[src/rtl/press_pattern_emitter_pkg.sv]
// Shared constants for the press pattern emitter and its timer.
// Press durations live here so LONG > threshold > SHORT is held in one place.
package press_pattern_emitter_pkg;

    typedef enum logic [1:0] {
        ST_IDLE  = 2'd0,
        ST_MARK  = 2'd1,
        ST_SPACE = 2'd2
    } state_e;

    localparam int unsigned MAX_SYMBOLS = 8;

    localparam int unsigned DEF_SHORT_CYCLES    = 50_000_000;
    localparam int unsigned DEF_LONG_CYCLES     = 250_000_000;
    localparam int unsigned DEF_GAP_CYCLES      = 50_000_000;
    localparam int unsigned LONG_PRESS_THRESHOLD = 200_000_000;

    function automatic logic [3:0] clamp_count(input logic [3:0] c);
        return (c > 4'(MAX_SYMBOLS)) ? 4'(MAX_SYMBOLS) : c;
    endfunction

endpackage

[src/rtl/press_pattern_emitter_if.sv]
// Control/status bundle between a sequencer and the press pattern emitter.
interface press_pattern_emitter_if;

    logic       start_i;
    logic [7:0] pattern_i;
    logic [3:0] count_i;
    logic       abort_i;
    logic       line_o;
    logic       busy_o;
    logic       done_o;

    modport master (
        output start_i, pattern_i, count_i, abort_i,
        input  line_o, busy_o, done_o
    );

    modport slave (
        input  start_i, pattern_i, count_i, abort_i,
        output line_o, busy_o, done_o
    );

endinterface

[src/rtl/press_duration_timer.sv]
// Loadable down-counter with a zero flag; holds at zero until reloaded.
module press_duration_timer #(
    parameter int CNT_W = 28
) (
    input  logic             clk_i,
    input  logic             rst_i,
    input  logic             load_i,
    input  logic [CNT_W-1:0] load_val_i,
    output logic             zero_o
);

    logic [CNT_W-1:0] cnt_q;
    logic [CNT_W-1:0] cnt_d;

    always_comb begin
        cnt_d = cnt_q;
        if (load_i) begin
            cnt_d = load_val_i;
        end else if (cnt_q != '0) begin
            cnt_d = cnt_q - 1'b1;
        end
    end

    always_ff @(posedge clk_i) begin
        if (rst_i) begin
            cnt_q <= '0;
        end else begin
            cnt_q <= cnt_d;
        end
    end

    assign zero_o = (cnt_q == '0);

endmodule

[src/rtl/press_pattern_emitter.sv]
// Plays back 1..8 short/long presses on one line, each followed by a gap.
module press_pattern_emitter
    import press_pattern_emitter_pkg::*;
#(
    parameter int          CNT_W        = 28,
    parameter int unsigned SHORT_CYCLES = DEF_SHORT_CYCLES,
    parameter int unsigned LONG_CYCLES  = DEF_LONG_CYCLES,
    parameter int unsigned GAP_CYCLES   = DEF_GAP_CYCLES
) (
    input  logic                    clk_i,
    input  logic                    rst_i,
    press_pattern_emitter_if.slave  bus
);

    localparam logic [CNT_W-1:0] SHORT_LD = CNT_W'(SHORT_CYCLES - 1);
    localparam logic [CNT_W-1:0] LONG_LD  = CNT_W'(LONG_CYCLES - 1);
    localparam logic [CNT_W-1:0] GAP_LD   = CNT_W'(GAP_CYCLES - 1);

    state_e     state_q, state_d;
    logic [7:0] pat_q, pat_d;
    logic [3:0] rem_q, rem_d;
    logic       line_q, line_d;
    logic       busy_q, busy_d;
    logic       done_q, done_d;

    logic             tmr_load;
    logic [CNT_W-1:0] tmr_val;
    logic             tmr_zero;
    logic [3:0]       req_cnt;

    press_duration_timer #(
        .CNT_W (CNT_W)
    ) u_timer (
        .clk_i      (clk_i),
        .rst_i      (rst_i),
        .load_i     (tmr_load),
        .load_val_i (tmr_val),
        .zero_o     (tmr_zero)
    );

    assign req_cnt = clamp_count(bus.count_i);

    always_comb begin
        state_d  = state_q;
        pat_d    = pat_q;
        rem_d    = rem_q;
        done_d   = 1'b0;
        tmr_load = 1'b0;
        tmr_val  = '0;

        unique case (state_q)
            ST_IDLE: begin
                // Abort beats a simultaneous start, dropping the request.
                if (bus.start_i && !bus.abort_i) begin
                    pat_d = bus.pattern_i;
                    rem_d = req_cnt;
                    if (req_cnt == 4'd0) begin
                        done_d = 1'b1;
                    end else begin
                        state_d  = ST_MARK;
                        tmr_load = 1'b1;
                        tmr_val  = bus.pattern_i[0] ? LONG_LD : SHORT_LD;
                    end
                end
            end
            ST_MARK: begin
                if (bus.abort_i) begin
                    state_d  = ST_IDLE;
                    rem_d    = 4'd0;
                    tmr_load = 1'b1;
                end else if (tmr_zero) begin
                    state_d  = ST_SPACE;
                    tmr_load = 1'b1;
                    tmr_val  = GAP_LD;
                end
            end
            ST_SPACE: begin
                if (bus.abort_i) begin
                    state_d  = ST_IDLE;
                    rem_d    = 4'd0;
                    tmr_load = 1'b1;
                end else if (tmr_zero) begin
                    if (rem_q > 4'd1) begin
                        pat_d    = pat_q >> 1;
                        rem_d    = rem_q - 4'd1;
                        state_d  = ST_MARK;
                        tmr_load = 1'b1;
                        tmr_val  = pat_q[1] ? LONG_LD : SHORT_LD;
                    end else begin
                        rem_d   = 4'd0;
                        state_d = ST_IDLE;
                        done_d  = 1'b1;
                    end
                end
            end
            default: begin
                state_d = ST_IDLE;
            end
        endcase

        line_d = (state_d == ST_MARK);
        busy_d = (state_d != ST_IDLE);
    end

    always_ff @(posedge clk_i) begin
        if (rst_i) begin
            state_q <= ST_IDLE;
            pat_q   <= '0;
            rem_q   <= '0;
            line_q  <= 1'b0;
            busy_q  <= 1'b0;
            done_q  <= 1'b0;
        end else begin
            state_q <= state_d;
            pat_q   <= pat_d;
            rem_q   <= rem_d;
            line_q  <= line_d;
            busy_q  <= busy_d;
            done_q  <= done_d;
        end
    end

    assign bus.line_o = line_q;
    assign bus.busy_o = busy_q;
    assign bus.done_o = done_q;

endmodule

[src/flat_wrapper.sv]
// flat-port wrapper written by rule: the top's interface ports become plain ports
module press_pattern_emitter_flat import press_pattern_emitter_pkg::*;
#(
    parameter int          CNT_W        = 28,
    parameter int unsigned SHORT_CYCLES = DEF_SHORT_CYCLES,
    parameter int unsigned LONG_CYCLES  = DEF_LONG_CYCLES,
    parameter int unsigned GAP_CYCLES   = DEF_GAP_CYCLES
)
  (clk_i, rst_i, bus_start_i, bus_pattern_i, bus_count_i, bus_abort_i, bus_line_o, bus_busy_o, bus_done_o);
  press_pattern_emitter_if bus_i ();
  input  logic clk_i;
  input  logic rst_i;
  input wire logic [$bits(bus_i.start_i)-1:0] bus_start_i;
  input wire logic [$bits(bus_i.pattern_i)-1:0] bus_pattern_i;
  input wire logic [$bits(bus_i.count_i)-1:0] bus_count_i;
  input wire logic [$bits(bus_i.abort_i)-1:0] bus_abort_i;
  output wire logic [$bits(bus_i.line_o)-1:0] bus_line_o;
  output wire logic [$bits(bus_i.busy_o)-1:0] bus_busy_o;
  output wire logic [$bits(bus_i.done_o)-1:0] bus_done_o;
  assign bus_i.start_i = bus_start_i;
  assign bus_i.pattern_i = bus_pattern_i;
  assign bus_i.count_i = bus_count_i;
  assign bus_i.abort_i = bus_abort_i;
  assign bus_line_o = bus_i.line_o;
  assign bus_busy_o = bus_i.busy_o;
  assign bus_done_o = bus_i.done_o;
  press_pattern_emitter #(.CNT_W(CNT_W), .SHORT_CYCLES(SHORT_CYCLES), .LONG_CYCLES(LONG_CYCLES), .GAP_CYCLES(GAP_CYCLES)) u_core (.clk_i(clk_i), .rst_i(rst_i), .bus(bus_i));
endmodule
[config.mk]
export PLATFORM = ihp-sg13g2
export DESIGN_NAME = press_pattern_emitter_flat
export DESIGN_NICKNAME = d
export VERILOG_FILES = /design/src/rtl/press_pattern_emitter_pkg.sv /design/src/rtl/press_pattern_emitter_if.sv /design/src/rtl/press_duration_timer.sv /design/src/rtl/press_pattern_emitter.sv /design/src/flat_wrapper.sv
export SDC_FILE = /design/constraint.sdc
export NUM_CORES = 1
export LEC_CHECK = 0
export ABC_AREA = 1
export ABC_CLOCK_PERIOD_IN_PS = 3100
export BUFFER_PORTS_ARGS = -buffer_cell sg13g2_buf_4
export CORE_MARGIN = 24
export CORE_UTILIZATION = 26
export DETAILED_ROUTE_END_ITERATION = 10
export GPL_ROUTABILITY_DRIVEN = 1
export PLACE_DENSITY_LB_ADDON = 0.15
export SKIP_LAST_GASP = 1
export SLEW_MARGIN = 20
export SYNTH_ARGS = -nofsm -noshare
export SYNTH_HDL_FRONTEND = slang
export SYNTH_HIERARCHICAL = 1
export SYNTH_SLANG_ARGS = --single-unit
[constraint.sdc]
create_clock -name clk_i -period 3.1 [get_ports clk_i]
set_input_delay 0.62 -clock clk_i [delete_from_list [all_inputs] [get_ports clk_i]]
set_output_delay 0.62 -clock clk_i [all_outputs]
set_load 0.01 [all_outputs]
==> results.sh, run 1 <==
export IMPL_drive_gt1_share_pct=11.8
export IMPL_grt_pass1_wl_mm=14.0
export IMPL_crit_family="simple AND/OR/NAND/NOR gates"
export IMPL_tritoncts="built"
export IMPL_cp_max_fo=8
export IMPL_criticalPathCategory="reg -> reg"
export IMPL_grt_use_metal4_pct=0
export IMPL_antenna_found_initial=0
export IMPL_cts_buffer_depth=2
export IMPL_drc=0
export IMPL_cpPeakStageDelay_ns=0.29
export IMPL_placedCellCount=443
export IMPL_fin_hold_ws_ns=0.299
export IMPL_hold_viol=0
export IMPL_syn_area_per_cell_um2=13.2
export IMPL_slowest_stage="nand3_1"
export IMPL_power_density_mw_per_mm2=251
export IMPL_ys_types=29
export IMPL_num_antenna_cells=0
export IMPL_worstHoldPathType="reg -> reg"
export IMPL_crit_path_start_kind="flip-flop"
export IMPL_end_kind="flip-flop"
export IMPL_synthFlopType="dfrbpq_1"
export IMPL_grtUsagemetal2_pct=8.08
export IMPL_whs_endpoint="u_core/u_timer/cnt_q[21]"
export IMPL_drv_cap=0
export IMPL_die_y_um=186
export IMPL_cts_buffers=9
export IMPL_core_mm2=0.0182
export IMPL_cts_resized=0
export IMPL_portBuffers=18
export IMPL_wl_per_cell_um=18.5
export IMPL_grt_max_degree=9
export IMPL_grtUsageTotal_pct=3.57
export IMPL_cts_setup_buffers=0
export IMPL_period_minus_slack_ns=2.70
export IMPL_syn_area_mm2=0.00492
export IMPL_clk_latency_ns=0.24
export IMPL_finalWeightedCongestion=0.469
export IMPL_vias=2377
export IMPL_critPathBufInv=3
export IMPL_min_from="u_core/u_timer/cnt_q[21]"
export IMPL_overflow=0
export IMPL_setup_viol=0
export IMPL_clk_pin_slew_ns=0.05
export IMPL_timing_final_crit_share_pct=87.0
export IMPL_cts_sinks=43
export IMPL_synthCells=372
export IMPL_placed_area_mm2=0.00553
export IMPL_ios=19
export IMPL_path_cells="nor2_2 -> nand4_1 -> nor3_2 -> nand4_1 -> nor3_2 -> nand3_1 -> inv_2 -> nand2_2 -> nor2b_2 -> buf_1 -> nand2_1 -> nand3_1 -> buf_1 -> nand2b_1 -> nand3_1 -> nor2_1"
export IMPL_dpl_hpwl_mm=6.60
export IMPL_critPathMostFrequentCell="nand3_1"
export IMPL_metal3_usage_pct=6.36
export IMPL_yosys_warnings=5
export IMPL_cts_hold_buf=0
export IMPL_final_cell_area_mm2=0.00569
export IMPL_slew_headroom_pct=84.6
export IMPL_busiest_layer="Metal2"
export IMPL_drt_iter0_markers=125
export IMPL_die_area_mm2=0.0344
export IMPL_syn2layout_area_growth_pct=15.7
export IMPL_reg2reg_to="u_core/u_timer/cnt_q[17]"
export IMPL_drv_slew=0
export IMPL_ys_top_cells_by_area="dfrbpq_1 43%, nand2_1 9.4%, nor2_1 6.8%"
export IMPL_yosysSeqAreaShare_pct=42.8
export IMPL_routed_wl_mm=8.46
export IMPL_regToRegStartpoint="u_core/u_timer/cnt_q[0]"
export IMPL_htreeDepth=3
export IMPL_grt_pass1_vias=2496
export IMPL_cp_required_ns=3.21
export IMPL_rows=35
export IMPL_drv_fanout=0
export IMPL_fillers=1295
export IMPL_seqCellArea_mm2=0.00211
export IMPL_initial_core_util_pct=27.1
export IMPL_yosys_register_bits=43
export IMPL_worst_slew_pin_slew_ns=0.385
export IMPL_ir_worst_vdd_mv=1.68
export IMPL_grt_setup_unrepaired="false"
export IMPL_multi_input_area_mm2=0.00243
export IMPL_yosysTopAreaCellShare_pct=42.8
export IMPL_timing_fmax_mhz=371
export IMPL_ant_nets=0
export IMPL_r2r_cells=16
export IMPL_timing_setup_tns_ns=0
export IMPL_yosys_area_top_type="dfrbpq_1"
export IMPL_die_width_um=186
export IMPL_total_leakage_power_nw=785
export IMPL_nWellTaps=0
export IMPL_run_status="finished, final reports clean"
export IMPL_r2r_slack_ns=0.40
export IMPL_cts_root_buf="buf_4"
export IMPL_finClkSkew_ns=0.0117
export IMPL_arrival_ns=2.80
export IMPL_stdcell_count=457
export IMPL_nNetsFinal=470
export IMPL_whs_path_depth=2
export IMPL_drtPass1Iterations=4
export IMPL_viasPerCell=5.20
## how the worst max path moves through the flow
stage / from / end / slack, ns / cells after the start
finish: u_core/u_timer/cnt_q[0] / u_core/u_timer/cnt_q[17] / 0.40 / 16
global route: u_core/u_timer/cnt_q[0] / u_core/u_timer/cnt_q[17] / 0.04 / 16
CTS: u_core/u_timer/cnt_q[0] / u_core/u_timer/cnt_q[17] / 0.40 / 16
detailed placement: u_core/u_timer/cnt_q[0] / u_core/u_timer/cnt_q[17] / 0.44 / 16
global placement: u_core/u_timer/cnt_q[0] / u_core/u_timer/cnt_q[23] / 0.55 / 17
floorplan: u_core/u_timer/cnt_q[0] / u_core/u_timer/cnt_q[14] / 0.87 / 15
## registers in the layout, summed over array words and instances (netlist names)
name / cells
u_core/bus.busy_o: 1
u_core/bus.done_o: 1
u_core/pat_q: 7
u_core/rem_q: 4
u_core/state_q: 2
u_core/u_timer/cnt_q: 28
## logic make-up after synthesis
family	count (synthesis)	share of synthesized area [%]
and+or+nand+nor	209	36.5
AOI/OAI and AO/OA	55	10.3
buffers and inverters	53	7.30
DFF	43	42.8
xor gates and xnor gates	9	2.65
other	3	0.442
## worst min-delay path, stage by stage, from the launching register on
cell and delay, ns:
dfrbpq_1 0.19, a21oi_1 0.05, nor3_1 0.04
## layer usage
metal	part of all wire (%)	vias up	wire, µm
Metal1	-	1352	-
Metal2	51	1013	4300
Metal3	48	12	4070
Metal4	1.1	0	94
Metal5	0	-	0
## layout by cell type, fill, tap and decap left out, drive strengths merged
cell | netlist | layout
or2 | 1 | 1
nor4 | 3 | 3
nand4 | 2 | 2
tiehi | 2 | 43
nand3b | 2 | 2
xnor2 | 6 | 6
xor2 | 3 | 3
inv | 42 | 47
nor2 | 51 | 51
nand3 | 27 | 27
nor3 | 26 | 26
nand2b | 7 | 7
dfrbpq | 43 | 43
nand2 | 69 | 69
nor2b | 20 | 20
a21oi | 35 | 35
tielo | 1 | 6
a221oi | 1 | 1
and3 | 1 | 1
buf | 11 | 45
o21ai | 19 | 19
## cell usage after synthesis (3+ instances only)
master and number:
nor4_1 3, nor2_1 46, nand2_1 64, nor3_2 6, nor2b_2 4, xor2_1 3, dfrbpq_1 43, nand2_2 5
inv_2 4, nand3_1 27, nor2b_1 16, nor2_2 5, nand2b_1 6, nor3_1 20, o21ai_1 19, a21oi_1 35
xnor2_1 6, inv_1 36, buf_1 9
## layout make-up
cell class,count,area share (%)
inverter,42,4.34
timing repair buffer,36,6.89
tie,49,6.25
sequential,43,37.0
clock buffer,9,2.30
multi-input combinational,273,42.7
clock inverter,5,0.478
## report_power, final
group,internal [mW],switching (mW)
Clock,0.112,0.137
Sequential,0.849,0.0339
Combinational,0.124,0.171
Total,1.09,0.342
## metrics by stage
step / setup slack [ns] / util [%] / total power [mW]
final: 0.404 / 31.3 / 1.43
after global routing: 0.0438 / 31.3 / 1.52
after CTS: 0.398 / 31.3 / 1.44
after detailed placement: 0.435 / 30.5 / 1.19
after global placement: 0.550 / 30.5 / 1.19
after floorplan: 0.870 / - / 1.12
Note: power is estimated with default switching activity, not from simulation.
==> run 2, diff against run 1 <==
ABC_CLOCK_PERIOD_IN_PS = 2700   (was 3100)
clock period = 2.7 ns   (was 3.1 ns; I/O delays follow)
==> run 2 against run 1 <==
Critical endpoint unchanged. Largest power group unchanged. Final cell count rose by 1.5%. Total power rose by 16%. Combinational power rose by 20%. Sequential power rose by 14%. Clock skew fell by 0.0062 ns. Routed wire length rose by 6.3%.
==> results.sh, run 2 (synthesized netlist as in run 1, its figures left out) <==
export IMPL_critPathMostFrequentCell="nand3_1"
export IMPL_top_regs="u_core/u_timer/cnt_q: 28 flops, u_core/pat_q: 7 flops, u_core/rem_q: 4 flops"
export IMPL_htreeDepth=3
export IMPL_ir_worst_vdd_mv=1.24
export IMPL_clk_pin_slew_ns=0.05
export IMPL_design_power_total_mw=1.65
export IMPL_initial_core_util_pct=27.1
export IMPL_drt_iter0_markers=124
export IMPL_fillers=1278
export IMPL_core_mm2=0.0182
export IMPL_timing_fmax_mhz=412
export IMPL_ios=19
export IMPL_final_common_cell="nand2_1"
export IMPL_metal3_usage_pct=6.48
export IMPL_drv_slew=0
export IMPL_timing_final_crit_share_pct=89.8
export IMPL_num_antenna_cells=0
export IMPL_antenna_found_initial=0
export IMPL_intPower_mw=1.25
export IMPL_viasPerCell=5.22
export IMPL_cpPeakStageDelay_ns=0.22
export IMPL_clk_latency_ns=0.24
export IMPL_crit_family="simple AND/OR/NAND/NOR gates"
export IMPL_min_from="u_core/u_timer/cnt_q[21]"
export IMPL_drc=0
export IMPL_seqCellArea_mm2=0.00211
export IMPL_rows=35
export IMPL_total_leakage_power_nw=783
export IMPL_die_area_mm2=0.0344
export IMPL_setup_viol=0
export IMPL_cts_buffers=9
export IMPL_crit_path_start_kind="flip-flop"
export IMPL_slew_headroom_pct=90.7
export IMPL_clkPwrFrac_pct=17.3
export IMPL_cp_max_fo=8
export IMPL_drv_fanout=0
export IMPL_pre_cts_ws_ns=0.221
export IMPL_tritoncts="built"
export IMPL_vias=2424
export IMPL_switching_power_mw=0.399
export IMPL_cts_hold_buf=0
export IMPL_hold_viol=0
export IMPL_regToRegStartpoint="u_core/u_timer/cnt_q[0]"
export IMPL_path_cells="nor2_2 -> nand4_1 -> buf_2 -> nor3_2 -> nand4_1 -> nor3_2 -> nand3_1 -> inv_2 -> nand2_2 -> nor2b_2 -> buf_1 -> nand3_1 -> nand3_1 -> buf_1 -> nand2b_1 -> nand3_1 -> nor2_1"
export IMPL_worstHoldPathType="reg -> reg"
export IMPL_run_status="finished, final reports clean"
export IMPL_busiest_layer="Metal2"
export IMPL_grt_max_degree=9
export IMPL_seqPwrFrac_pct=61.3
export IMPL_final_cell_mix="64 x nand2_1, 46 x nor2_1, 43 x dfrbpq_1, 43 x tiehi, 41 x inv_1"
export IMPL_cts_buffer_depth=2
export IMPL_portBuffers=18
export IMPL_grt_use_metal4_pct=0
export IMPL_grt_pass1_vias=2558
export IMPL_finalWeightedCongestion=0.465
export IMPL_nNetsFinal=477
export IMPL_drv_cap=0
export IMPL_die_y_um=186
export IMPL_drtPass1Iterations=4
export IMPL_critPathBufInv=4
export IMPL_die_width_um=186
export IMPL_grtUsagemetal2_pct=9.08
export IMPL_period_minus_slack_ns=2.43
export IMPL_grtUsageTotal_pct=3.82
export IMPL_end_kind="flip-flop"
export IMPL_pwr_share_comb_pct=21.4
export IMPL_cts_sinks=43
export IMPL_overflow=0
export IMPL_top_register="u_core/u_timer/cnt_q"
export IMPL_cp_required_ns=2.82
export IMPL_grt_pass1_wl_mm=14.9
export IMPL_startpoint="u_core/u_timer/cnt_q[0]"
export IMPL_worst_slew_pin_slew_ns=0.234
export IMPL_wl_per_cell_um=19.4
export IMPL_largest_reg_flops=28
export IMPL_slowest_stage="dfrbpq_1"
export IMPL_multi_input_area_mm2=0.00243
export IMPL_arrival_ns=2.54
export IMPL_finClkSkew_ns=0.00549
export IMPL_syn2layout_area_growth_pct=16.8
export IMPL_nWellTaps=0
export IMPL_ant_nets=0
export IMPL_fin_ws_ns=0.274
export IMPL_criticalPathCategory="reg -> reg"
export IMPL_routed_wl_mm=8.99
export IMPL_dpl_hpwl_mm=6.90
export IMPL_cts_root_buf="buf_4"
export IMPL_p_sw_share_pct=24.1
export IMPL_drive_gt1_share_pct=12.1
export IMPL_power_density_mw_per_mm2=288
run 2: cell count changes in the layout (fill, tap and decap cells not counted), sizes merged:
| cell | delta |
|---|---|
| buf | +7 |
run 2: area by class of cell:
class	count	share of cell area, %
multi-input cells	273	42.3
flip-flops and latches	43	36.7
repair buffers	43	7.77
tie cells	49	6.19
inverters	42	4.29
clock buffers	9	2.27
clock inverters	5	0.474
run 2: tightest hold or removal path: cells and delay by family, from the launching register on:
family | cells | cell delay (ns)
DFF | 1 | 0.19
and+or+nand+nor | 1 | 0.04
AOI/OAI and AO/OA | 1 | 0.05
run 2: metrics by stage:
| step | hold WS, ns | instance area, µm² | std cells | utilization, % | setup TNS [ns] |
|---|---|---|---|---|---|
| after floorplan | 0.269 | 5250 | 418 | - | 0 |
| after global placement | 0.295 | 5560 | 447 | 30.6 | 0 |
| after detailed placement | 0.294 | 5560 | 447 | 30.6 | 0 |
| after CTS | 0.308 | 5720 | 461 | 31.5 | 0 |
| after global routing | 0.344 | 5750 | 464 | 31.6 | -0.0303 |
| final | 0.301 | 5750 | 464 | 31.6 | 0 |
run 2: timing repair:
action,4_1_cts,5_1_grt
setup endpoints to repair,0,12
setup buffers,0,3
gates resized for setup,0,1
run 2: worst paths after layout:
path	to	cells past startpoint	slack (ns)
setup reg to reg	u_core/u_timer/cnt_q[17]	17	0.27
setup / recovery	u_core/u_timer/cnt_q[17]	17	0.27
hold / removal	u_core/u_timer/cnt_q[21]	2	0.30
hold reg to reg	u_core/u_timer/cnt_q[21]	2	0.30
run 2: layer usage:
layer	part of all wire (%)	wire, µm
Metal5	0	0
Metal3	46	4130
Metal2	53	4770
Metal4	1.0	92
run 2: power by group through the flow:
stage | Combinational (mW) | Sequential [mW] | Clock, mW
3_5_place_dp | 0.346 | 1.03 | 0
2_1_floorplan | 0.272 | 1.02 | 0
4_1_cts | 0.348 | 1.01 | 0.310
3_3_place_gp | 0.348 | 1.03 | 0
6_report | 0.354 | 1.01 | 0.286
5_1_grt | 0.409 | 1.02 | 0.341
